===== config.mk =====
export PLATFORM = ihp-sg13g2
export DESIGN_NAME = debug_mode_controller_flat
export DESIGN_NICKNAME = d
export VERILOG_FILES = /design/src/rtl/debug_mode_controller_if.sv /design/src/rtl/debug_mode_controller.sv /design/src/flat_wrapper.sv
export SDC_FILE = /design/constraint.sdc
export NUM_CORES = 1
export LEC_CHECK = 0
export BUFFER_PORTS_ARGS = -buffer_cell sg13g2_buf_2
export CORE_ASPECT_RATIO = 1.2
export CORE_MARGIN = 25
export CORE_UTILIZATION = 40
export CTS_BUF_LIST = sg13g2_buf_8
export CTS_CLUSTER_DIAMETER = 50
export DETAILED_ROUTE_END_ITERATION = 16
export HOLD_SLACK_MARGIN = 0.06
export SKIP_CTS_REPAIR_TIMING = 1
export SLEW_MARGIN = 30
export SYNTH_ARGS = -nofsm -noshare
export SYNTH_HDL_FRONTEND = slang
export SYNTH_SLANG_ARGS = --single-unit

===== constraint.sdc =====
create_clock -name i_CLK -period 1.3 [get_ports i_CLK]
set_input_delay 0.065 -clock i_CLK [delete_from_list [all_inputs] [get_ports i_CLK]]
set_output_delay 0.065 -clock i_CLK [all_outputs]
set_load 0.01 [all_outputs]

===== src/rtl/debug_mode_controller_if.sv =====
`default_nettype none
// ============================================================================
// Module   : debug_mode_controller_if
// Brief    : Front-panel button inputs and debug-control outputs bundle.
// Revision : 1.0
// ============================================================================
interface debug_mode_controller_if;
    logic       i_Mode_BTN;
    logic       i_Step_BTN;
    logic       o_Debug_CLK_EN;
    logic       o_Step_Pulse;
    logic [1:0] o_State;

    modport master (
        output i_Mode_BTN,
        output i_Step_BTN,
        input  o_Debug_CLK_EN,
        input  o_Step_Pulse,
        input  o_State
    );

    modport slave (
        input  i_Mode_BTN,
        input  i_Step_BTN,
        output o_Debug_CLK_EN,
        output o_Step_Pulse,
        output o_State
    );
endinterface
`default_nettype wire


===== src/rtl/debug_mode_controller.sv =====
`default_nettype none
// ============================================================================
// Module   : debug_mode_controller
// Brief    : Synchronises/debounces MODE and STEP buttons and runs the
//            NORMAL/DEBUG/STEP control FSM for the debug clock divider.
// Revision : 1.0
// ============================================================================
module debug_mode_controller #(
    parameter int DEBOUNCE_CYCLES = 500_000,
    parameter int CNT_W           = $clog2(DEBOUNCE_CYCLES) + 1
) (
    input  logic                   i_CLK,
    input  logic                   i_RST,
    debug_mode_controller_if.slave bus
);

    localparam int               c_NUM_BTN = 2;
    localparam logic [CNT_W-1:0] c_CNT_MAX = CNT_W'(DEBOUNCE_CYCLES - 1);

    typedef enum logic [1:0] {
        ST_NORMAL = 2'b00,
        ST_DEBUG  = 2'b01,
        ST_STEP   = 2'b10
    } state_t;

    logic [c_NUM_BTN-1:0] w_raw;
    logic [c_NUM_BTN-1:0] w_press;
    logic                 w_mode_press;
    logic                 w_step_press;

    // Bit 0 = MODE, bit 1 = STEP
    assign w_raw        = {bus.i_Step_BTN, bus.i_Mode_BTN};
    assign w_mode_press = w_press[0];
    assign w_step_press = w_press[1];

    for (genvar g = 0; g < c_NUM_BTN; g++) begin : g_btn
        logic             sync1_q;
        logic             sync2_q;
        logic             deb_q;
        logic             deb_d;
        logic             deb_prev_q;
        logic [CNT_W-1:0] cnt_q;
        logic [CNT_W-1:0] cnt_d;

        // The level must differ for DEBOUNCE_CYCLES consecutive cycles to be taken.
        always_comb begin
            cnt_d = '0;
            deb_d = deb_q;
            if (sync2_q != deb_q) begin
                if (cnt_q == c_CNT_MAX) begin
                    deb_d = sync2_q;
                    cnt_d = '0;
                end else begin
                    cnt_d = cnt_q + CNT_W'(1);
                end
            end
        end

        always_ff @(posedge i_CLK or posedge i_RST) begin
            if (i_RST) begin
                sync1_q    <= 1'b0;
                sync2_q    <= 1'b0;
                deb_q      <= 1'b0;
                deb_prev_q <= 1'b0;
                cnt_q      <= '0;
            end else begin
                sync1_q    <= w_raw[g];
                sync2_q    <= sync1_q;
                deb_q      <= deb_d;
                deb_prev_q <= deb_q;
                cnt_q      <= cnt_d;
            end
        end

        assign w_press[g] = deb_q & ~deb_prev_q;
    end

    state_t state_q;
    state_t state_d;
    logic   pend_q;
    logic   pend_d;

    always_ff @(posedge i_CLK or posedge i_RST) begin
        if (i_RST) begin
            state_q <= ST_NORMAL;
            pend_q  <= 1'b0;
        end else begin
            state_q <= state_d;
            pend_q  <= pend_d;
        end
    end

    // A MODE press seen during STEP is parked in pend and honoured from DEBUG.
    always_comb begin
        state_d = state_q;
        pend_d  = pend_q;
        case (state_q)
            ST_NORMAL: begin
                pend_d = 1'b0;
                if (w_mode_press) begin
                    state_d = ST_DEBUG;
                end
            end
            ST_DEBUG: begin
                if (w_mode_press || pend_q) begin
                    state_d = ST_NORMAL;
                    pend_d  = 1'b0;
                end else if (w_step_press) begin
                    state_d = ST_STEP;
                end
            end
            ST_STEP: begin
                state_d = ST_DEBUG;
                if (w_mode_press) begin
                    pend_d = 1'b1;
                end
            end
            default: begin
                state_d = ST_NORMAL;
                pend_d  = 1'b0;
            end
        endcase
    end

    assign bus.o_State        = state_q;
    assign bus.o_Debug_CLK_EN = (state_q == ST_DEBUG) || (state_q == ST_STEP);
    assign bus.o_Step_Pulse   = (state_q == ST_STEP);

endmodule
`default_nettype wire


===== src/flat_wrapper.sv =====
// flat-port wrapper written by rule: the top's interface ports become plain ports
module debug_mode_controller_flat 
#(
    parameter int DEBOUNCE_CYCLES = 500_000,
    parameter int CNT_W           = $clog2(DEBOUNCE_CYCLES) + 1
)
  (i_CLK, i_RST, bus_i_Mode_BTN, bus_i_Step_BTN, bus_o_Debug_CLK_EN, bus_o_Step_Pulse, bus_o_State);
  debug_mode_controller_if bus_i ();
  input  logic i_CLK;
  input  logic i_RST;
  input wire logic [$bits(bus_i.i_Mode_BTN)-1:0] bus_i_Mode_BTN;
  input wire logic [$bits(bus_i.i_Step_BTN)-1:0] bus_i_Step_BTN;
  output wire logic [$bits(bus_i.o_Debug_CLK_EN)-1:0] bus_o_Debug_CLK_EN;
  output wire logic [$bits(bus_i.o_Step_Pulse)-1:0] bus_o_Step_Pulse;
  output wire logic [$bits(bus_i.o_State)-1:0] bus_o_State;
  assign bus_i.i_Mode_BTN = bus_i_Mode_BTN;
  assign bus_i.i_Step_BTN = bus_i_Step_BTN;
  assign bus_o_Debug_CLK_EN = bus_i.o_Debug_CLK_EN;
  assign bus_o_Step_Pulse = bus_i.o_Step_Pulse;
  assign bus_o_State = bus_i.o_State;
  debug_mode_controller #(.DEBOUNCE_CYCLES(DEBOUNCE_CYCLES), .CNT_W(CNT_W)) u_core (.i_CLK(i_CLK), .i_RST(i_RST), .bus(bus_i));
endmodule

==> impl_metrics.csv, run 1 <==
group,metric,value,unit
status,status,"finished, final reports clean",
sta,fmax,835,MHz
die,core,10400,um^2
cells_and_area,utilization,0.469,
clock_tree,clockBufferDepth,2,
sta,fanout_violations,0,
routing,first_pass_iters,4,
sta,finClkSkew,2.11,ps
logic_synthesis,synth_top_area_cell,"dfrbpq_1",
logic_synthesis,netlist_instances,239,
clock_tree,root_buffer,"buf_8",
die,rows,29,
critical_path,r2r_cells,5,
clock_tree,numCtsBuffers,9,
critical_path,start_kind,"flip-flop",
global_route,grt_pass1_vias,1802,
critical_path,worstPathCellList,"and4_2 > nand4_1 > o21ai_1 > buf_1 > nor2_1",
routing,viasPerCell,6.30,
critical_path,required,1360,ps
sta,worstMarginPinSlew,289,ps
logic_synthesis,yosys_warnings,1,
min_path,hold_path_class,"reg2reg",
global_route,grt_max_degree,9,
critical_path,critPathCaptureType,"flip-flop",
cells_and_area,drive_gt1_frac,0.0890,
clock_tree,clkLatencyLatePin,180,ps
min_path,hold_end,"u_core.g_btn[0].sync2_q",
sta,maxSlewHeadroom,0.885,
pwr,p_leak,361,nW
pwr,p_per_area,643,nW/um^2
global_route,grt_pass1_wl,10900,um
place,dp_hpwl,4650,um
min_path,worstHoldPathCells,0,
routing,post_drt_wl_per_cell,22.8,um
clock_tree,clk_pin_slew,30,ps
global_route,grt_antenna_before_repair,0,
sta,hold_violations,0,
logic_synthesis,ys_types,22,
die,io_pins,8,
die,die_x,145,um
die,die_h,164,um
critical_path,rr_startpoint,"u_core.g_btn[1].cnt_q[1]",
cells_and_area,synthToLayoutAreaGrowth,11.3,%
logic_synthesis,yosysMostFrequentCell,"dfrbpq_1",
logic_synthesis,synth-seq-cells,51,
critical_path,critPathMaxFanout,5,
routing,ant_nets,0,
job,cap_violations,0,
place,postPlaceCellArea,4580,um^2
min_path,worstHoldStart,"u_core.g_btn[0].sync1_q",
critical_path,regToRegSetupSlack,100,ps
logic_synthesis,syn_nets,243,
logic_synthesis,ys.flop_type,"dfrbpq_1",
clock_tree,h-tree-depth,3,
place,io_buffers,7,
critical_path,cpPeakStageDelay,260,ps
die,n_tap_cell,0,
global_route,grt_overflow,0,
global_route,grt_usage,0.0405,
clock_tree,cts_sinks,51,
sta,setup_viol,0,
sta,slew_violations,0,
cells_and_area,stdcell_count,281,
cells_and_area,fin_area,4860,um^2
critical_path,critical_path.slowest_cell,"and4_2",
pwr,ir_drop,0.00537,V
cells_and_area,finalNetCount,282,
place,place_ws,101,ps
sta,period_needed,1200,ps
die,die_area,23900,um^2
logic_synthesis,netlist_area,4370,um^2
place,dp.cells,265,
pwr,p_total,3.13,mW
sta,fin_ws,102,ps
routing,drc,0,
die,start_util,0.421,
logic_synthesis,synth_top_area_frac,0.572,
critical_path,crit_start,"u_core.g_btn[1].cnt_q[1]",
sta,tns,0,ps
sta,layout_worst_path_cycle_share,0.922,
logic_synthesis,synth_top_cells_by_area,"dfrbpq_1, nor2_1, xnor2_1",
cells_and_area,n_antenna_cell,0,
logic_synthesis,synth_common_cells,"dfrbpq_1, nor2_1, xnor2_1",
routing,via_count,1771,
cells_and_area,fillers,615,
sta,holdWs,193,ps
routing,wl,6390,um
routing,drtIter0Drc,81,
place,routabilityCongestion,0.466,
critical_path,r2r-end,"u_core.g_btn[1].cnt_q[15]",
critical_path,critPathArrivalTime,1250,ps
clock_tree,cts_tree,"done",
logic_synthesis,syn-mean-instance-area,18.3,um^2
critical_path,crit_type,"reg2reg",
sta,rsz0062_at_grt,"true",
logic_synthesis,ys_seq_area_frac,0.572,
==> cells in the final DEF (no fill, tap or decap) <==
master	n
a21oi_1	10
and2_1	2
and3_1	1
and4_1	2
and4_2	1
buf_1	19
buf_2	12
buf_8	9
dfrbpq_1	51
dlygate4sd3_1	2
inv_1	17
mux2_1	4
nand2_1	11
nand3_1	11
nand3b_1	2
nand4_1	12
nor2_1	40
nor2b_1	9
nor3_1	4
nor4_1	7
nor4_2	1
o21ai_1	14
or3_1	6
or3_2	2
or4_1	3
xnor2_1	19
xor2_1	10
==> per-layer routing <==
| layer | vias to the layer above | wire [um] | GRT usage |
|---|---|---|---|
| Metal1 | 944 | - | - |
| Metal2 | 803 | 3740 | 0.114 |
| Metal3 | 24 | 2530 | 0.0558 |
| Metal4 | 0 | 123 | 0 |
| Metal5 | - | 0 | 0 |
==> how the worst max path moves through the flow <==
stage | endpoint | slack (ps) | depth (start not counted)
floorplan | u_core.bus.o_State[0] | 130 | 1
finish | u_core.g_btn[1].cnt_q[15] | 100 | 5
CTS | u_core.g_btn[0].cnt_q[19] | 100 | 4
global placement | u_core.g_btn[0].cnt_q[19] | 100 | 4
global route | u_core.g_btn[1].cnt_q[13] | -8 | 5
detailed placement | u_core.g_btn[0].cnt_q[19] | 100 | 4
==> state kept, by name, summed over array words and instances (netlist names) <==
| register | count |
|---|---|
| u_core.g_btn.cnt_q | 40 |
| u_core.g_btn.sync1_q | 2 |
| u_core.g_btn.deb_q | 2 |
| u_core.pend_q | 1 |
| u_core.g_btn.sync2_q | 2 |
| u_core.g_btn.deb_prev_q | 2 |
| u_core.bus.o_State | 2 |
==> final cells by class <==
| class | count | area [um^2] | area share |
|---|---|---|---|
| clock buffers | 9 | 212 | 0.0437 |
| clock inverters | 5 | 27.2 | 0.00560 |
| inverters | 12 | 65.3 | 0.0134 |
| multi-input cells | 171 | 1780 | 0.366 |
| flip-flops and latches | 51 | 2500 | 0.514 |
| repair buffers | 33 | 279 | 0.0575 |
==> worst max-delay path: cells and delay by family (launching register included) <==
family          cells  cell delay [ps]
compound gates      1              180
buf+inv             1              170
simple gates        3              490
flops               1              230
==> report_power, final <==
group	switching (mW)	internal, mW
logic	0.0405	0.0236
registers	0.0137	2.14
clock network	0.385	0.521
total	0.439	2.69
==> logic make-up (layout without fill, tap and decap cells) <==
logic type | count (synthesis) | in the layout | synth area share
AOI/OAI and AO/OA | 24 | 24 | 0.0499
muxes | 4 | 4 | 0.0166
xor gates and xnor gates | 29 | 29 | 0.0964
buffers and inverters | 17 | 59 | 0.0233
DFF | 51 | 51 | 0.572
and+or+nand+nor | 114 | 114 | 0.241
Note: power is estimated with default switching activity, not from simulation.
==> run 2, diff against run 1 <==
--- a/config.mk
+++ b/config.mk
@@ -5,13 +5,13 @@
 export SDC_FILE = /design/constraint.sdc
 export NUM_CORES = 1
 export LEC_CHECK = 0
-export BUFFER_PORTS_ARGS = -buffer_cell sg13g2_buf_2
 export CORE_ASPECT_RATIO = 1.2
 export CORE_MARGIN = 25
 export CORE_UTILIZATION = 40
 export CTS_BUF_LIST = sg13g2_buf_8
 export CTS_CLUSTER_DIAMETER = 50
 export DETAILED_ROUTE_END_ITERATION = 16
+export DONT_BUFFER_PORTS = 1
 export HOLD_SLACK_MARGIN = 0.06
 export SKIP_CTS_REPAIR_TIMING = 1
 export SLEW_MARGIN = 30
==> impl_metrics.csv, run 2 (synthesis gave the netlist of run 1 again) <==
group,metric,value,unit
status,status,"finished, final reports clean",
global_route,grt_usage,0.0367,
routing,ant_nets,0,
sta,period_needed,1160,ps
die,rows,29,
die,die_x,145,um
routing,drc,0,
die,die_h,164,um
routing,viasPerCell,6.34,
sta,fmax,859,MHz
cells_and_area,drive_gt1_frac,0.0620,
critical_path,crit_type,"reg2reg",
min_path,hold_path_class,"in2async",
die,io_pins,8,
critical_path,cpPeakStageDelay,280,ps
global_route,grt_max_degree,9,
sta,setup_viol,0,
pwr,p_leak,370,nW
global_route,grt_overflow,0,
sta,layout_worst_path_cycle_share,0.896,
cells_and_area,final_common_cell,"dfrbpq_1",
critical_path,critical_path.slowest_cell,"or4_1",
die,die_area,23900,um^2
place,routabilityCongestion,0.463,
place,dp_hpwl,4300,um
global_route,grt_pass1_vias,1710,
routing,metal2_length,3190,um
pwr,power_switching,0.426,mW
pwr,ir_drop,0.00410,V
sta,maxSlewHeadroom,0.899,
critical_path,critPathCaptureType,"flip-flop",
clock_tree,h-tree-depth,3,
clock_tree,clockBufferDepth,2,
sta,tns,0,ps
sta,slew_violations,0,
clock_tree,clk_pin_slew,30,ps
routing,post_drt_wl_per_cell,21.5,um
global_route,grt_antenna_before_repair,0,
routing,drtIter0Drc,79,
cells_and_area,n_antenna_cell,0,
critical_path,start_kind,"flip-flop",
clock_tree,clkLatencyLatePin,170,ps
routing,dr_wl_metal3,2540,um
sta,hold_violations,0,
sta,rsz0062_at_grt,"false",
critical_path,r2r_cells,5,
sta,finClkSkew,3.22,ps
pwr,power_frac_clock,0.288,
cells_and_area,synthToLayoutAreaGrowth,9.89,%
critical_path,rr_startpoint,"u_core.g_btn[1].cnt_q[7]",
place,postPlaceCellArea,4510,um^2
critical_path,critPathArrivalTime,1210,ps
critical_path,crit_start,"u_core.g_btn[1].cnt_q[7]",
cells_and_area,largest-register,"u_core.g_btn.cnt_q",
critical_path,required,1350,ps
routing,first_pass_iters,4,
routing,wl,5900,um
die,core,10400,um^2
cells_and_area,largest_reg_flops,40,
critical_path,crit_end,"u_core.g_btn[1].cnt_q[19]",
critical_path,worstPathCellList,"nand4_1 > buf_4 > or4_1 > or3_1 > a21oi_1",
routing,via_count,1736,
die,start_util,0.421,
pwr,p_seq_frac,0.692,
routing,wl_metal4,171,um
global_route,grt_pass1_wl,9910,um
cells_and_area,fin_area,4800,um^2
clock_tree,cts_sinks,51,
pwr,p_per_area,648,nW/um^2
clock_tree,cts_tree,"done",
pwr,comb_power_share,0.020,
cells_and_area,final_cell_mix,"dfrbpq_1, nor2_1, xnor2_1, buf_1, inv_1",
sta,fanout_violations,0,
pwr,intPower,2.68,mW
cells_and_area,finalNetCount,275,
job,cap_violations,0,
critical_path,r2r-end,"u_core.g_btn[1].cnt_q[19]",
clock_tree,numCtsBuffers,9,
place,io_buffers,0,
critical_path,critPathMaxFanout,6,
critical_path,regToRegSetupSlack,140,ps
sta,worstMarginPinSlew,254,ps
pwr,swShare,0.137,
die,n_tap_cell,0,
clock_tree,root_buffer,"buf_8",
[run 2: cell count changes in the layout (fill, tap and decap cells not counted)]
cell and delta:
and4_1 +1, and4_2 -1, buf_1 -1, buf_2 -8, buf_4 +2, nor4_1 +1, nor4_2 -1
[run 2: cell type report]
cell class              instances  area, um^2
clock buffers                   9         212
multi-input cells             171        1770
fillers                       584        5570
inverters                      12        65.3
clock inverters                 5        27.2
repair buffers                 26         229
flip-flops and latches         51        2500
[run 2: stage by stage]
| step | cells | hold WS [ps] | power (mW) | utilization | setup WS, ps |
|---|---|---|---|---|---|
| floorplan | 239 | 97.2 | 2.21 | - | 135 |
| global placement | 257 | 97.6 | 2.23 | 0.435 | 80.2 |
| detailed placement | 257 | 97.5 | 2.23 | 0.435 | 83.9 |
| CTS | 271 | -93.7 | 3.14 | 0.458 | 72.1 |
| global route | 274 | 179 | 3.22 | 0.463 | 48.3 |
| finish | 274 | 181 | 3.11 | 0.463 | 135 |
[run 2: worst min-delay path by stage]
| stage | start | end | slack, ps | cells past startpoint |
|---|---|---|---|---|
| after CTS | bus_i_Step_BTN | u_core.g_btn[1].sync1_q | -90 | 0 |
| after global routing | i_RST | u_core.g_btn[1].cnt_q[19] | 180 | 1 |
| after floorplan | bus_i_Mode_BTN | u_core.g_btn[0].sync1_q | 100 | 0 |
| after detailed placement | bus_i_Step_BTN | u_core.g_btn[1].sync1_q | 100 | 0 |
| final | i_RST | u_core.g_btn[1].cnt_q[19] | 180 | 1 |
| after global placement | bus_i_Step_BTN | u_core.g_btn[1].sync1_q | 100 | 0 |
[run 2: power groups by stage]
stage	combinational (mW)	sequential (mW)	clock (mW)
floorplan	0.0367	2.17	0
global placement	0.0599	2.17	0
detailed placement	0.0600	2.17	0
CTS	0.0604	2.15	0.928
global route	0.0704	2.15	0.998
finish	0.0617	2.15	0.895
[run 2: layer usage]
layer,vias to the layer above,track usage,share of wire
Metal1,933,-,-
Metal2,781,0.0977,0.54
Metal3,22,0.0549,0.43
Metal4,0,0,0.029
Metal5,-,0,0
[run 2: critical path: cells and delay by family (launching register included)]
kind                   cells  cell delay [ps]
and+or+nand+nor            3              600
buffers and inverters      1              130
AOI/OAI and AO/OA          1               70
DFF                        1              240
==> run 3, diff against run 2 <==
--- a/config.mk
+++ b/config.mk
@@ -5,7 +5,7 @@
 export SDC_FILE = /design/constraint.sdc
 export NUM_CORES = 1
 export LEC_CHECK = 0
-export CORE_ASPECT_RATIO = 1.2
+export CORE_ASPECT_RATIO = 1.25
 export CORE_MARGIN = 25
 export CORE_UTILIZATION = 40
 export CTS_BUF_LIST = sg13g2_buf_8
==> impl_metrics.csv, run 3 (synthesis gave the netlist of run 1 again) <==
group,metric,value,unit
status,status,"finished, final reports clean",
pwr,ir_drop,0.00435,V
sta,fmax,850,MHz
place,dp_hpwl,4300,um
clock_tree,clkLatencyLatePin,180,ps
die,io_pins,8,
pwr,intPower,2.68,mW
sta,rsz0062_at_grt,"false",
place,routabilityCongestion,0.457,
die,start_util,0.416,
global_route,grt_antenna_before_repair,0,
routing,wl,6100,um
die,die_area,23900,um^2
cells_and_area,final_common_cell,"dfrbpq_1",
pwr,p_per_area,652,nW/um^2
sta,layout_worst_path_cycle_share,0.905,
critical_path,crit_type,"reg2reg",
clock_tree,numCtsBuffers,9,
sta,maxSlewHeadroom,0.888,
routing,drc,0,
critical_path,worstPathCellList,"and4_1 > nand3_1 > or3_2 > a21oi_1",
sta,worstMarginPinSlew,281,ps
die,die_h,167,um
critical_path,path_depth,4,
sta,fanout_violations,0,
critical_path,required,1350,ps
global_route,grt_usage,0.0380,
pwr,swShare,0.141,
die,rows,30,
routing,post_drt_wl_per_cell,22.3,um
global_route,grt_pass1_wl,10400,um
cells_and_area,fillers,611,
routing,drtIter0Drc,99,
critical_path,path_buf_inv,0,
pwr,power_switching,0.441,mW
critical_path,critical_path.slowest_cell,"nand3_1",
cells_and_area,largest_reg_flops,40,
sta,finClkSkew,4.94,ps
sta,tns,0,ps
die,n_tap_cell,0,
pwr,power_frac_clock,0.291,
cells_and_area,n_antenna_cell,0,
critical_path,critPathArrivalTime,1230,ps
global_route,grt_overflow,0,
routing,first_pass_iters,4,
pwr,comb_power_share,0.019,
critical_path,start_kind,"flip-flop",
critical_path,cpPeakStageDelay,270,ps
routing,viasPerCell,6.28,
cells_and_area,stdcell_count,274,
critical_path,r2r_cells,4,
place,dp.cells,257,
clock_tree,root_buffer,"buf_8",
clock_tree,h-tree-depth,3,
cells_and_area,largest-register,"u_core.g_btn.cnt_q",
die,core,10500,um^2
routing,via_count,1720,
sta,period_needed,1180,ps
cells_and_area,synthToLayoutAreaGrowth,9.68,%
min_path,hold_path_class,"in2async",
cells_and_area,finalNetCount,275,
cells_and_area,drive_gt1_frac,0.0547,
critical_path,critPathMaxFanout,7,
clock_tree,clockBufferDepth,2,
global_route,grt_pass1_vias,1749,
sta,hold_violations,0,
clock_tree,cts_sinks,51,
sta,setup_viol,0,
clock_tree,clk_pin_slew,30,ps
global_route,grt_max_degree,9,
critical_path,crit_family,"simple AND/OR/NAND/NOR gates",
critical_path,critPathCaptureType,"flip-flop",
die,die_x,143,um
place,io_buffers,0,
pwr,p_leak,378,nW
pwr,p_seq_frac,0.690,
cells_and_area,final_cell_mix,"dfrbpq_1, nor2_1, buf_1, xnor2_1, inv_1",
clock_tree,cts_tree,"done",
sta,slew_violations,0,
job,cap_violations,0,
routing,ant_nets,0,
[run 3: cell types whose count changed in the layout (fill, tap and decap cells not counted)]
cell and change:
buf_4 -1, buf_2 -1, buf_1 +2
[run 3: worst register-to-register path, stage delays in order (launching register included)]
cell and delay (ps):
dfrbpq_1 230, and4_1 260, nand3_1 270, or3_2 230, a21oi_1 70
[run 3: metrics by stage]
step | instance area [um^2] | setup slack, ps | hold WS [ps] | utilization | power (mW)
finish | 4790 | 123 | 169 | 0.456 | 3.12
global route | 4790 | 5.04 | 195 | 0.456 | 3.21
CTS | 4740 | 84.7 | -96.9 | 0.451 | 3.14
detailed placement | 4500 | 105 | 97.5 | 0.428 | 2.23
global placement | 4500 | 158 | 97.6 | 0.428 | 2.23
floorplan | 4370 | 135 | 97.2 | - | 2.21
[run 3: final cells by class]
type                    instances  area [um^2]  area share
clock buffers                   9          212      0.0443
inverters                      12         65.3      0.0136
repair buffers                 26          220      0.0459
clock inverters                 5         27.2     0.00568
flip-flops and latches         51         2500       0.522
multi-input cells             171         1770       0.369
[run 3: layer usage]
metal,wire (um),global-route usage
Metal5,0,0
Metal3,2500,0.0550
Metal2,3560,0.102
Metal4,37,0
[run 3: final timing paths]
path / slack, ps / to / start
setup / recovery: 120 / u_core.g_btn[1].cnt_q[11] / u_core.g_btn[1].cnt_q[1]
hold reg to reg: 190 / u_core.g_btn[0].sync2_q / u_core.g_btn[0].sync1_q
setup reg to reg: 120 / u_core.g_btn[1].cnt_q[11] / u_core.g_btn[1].cnt_q[1]
min in group i_CLK: 190 / u_core.g_btn[0].sync2_q / u_core.g_btn[0].sync1_q
max in group asynchronous: 740 / u_core.g_btn[0].cnt_q[8] / i_RST
hold / removal: 170 / u_core.g_btn[0].cnt_q[4] / i_RST
[run 3: power groups by stage]
stage	Clock, mW	Sequential (mW)	Combinational [mW]
after global routing	0.987	2.15	0.0684
after global placement	0	2.17	0.0569
final	0.910	2.15	0.0597
after CTS	0.927	2.15	0.0577
after floorplan	0	2.17	0.0367
after detailed placement	0	2.17	0.0574
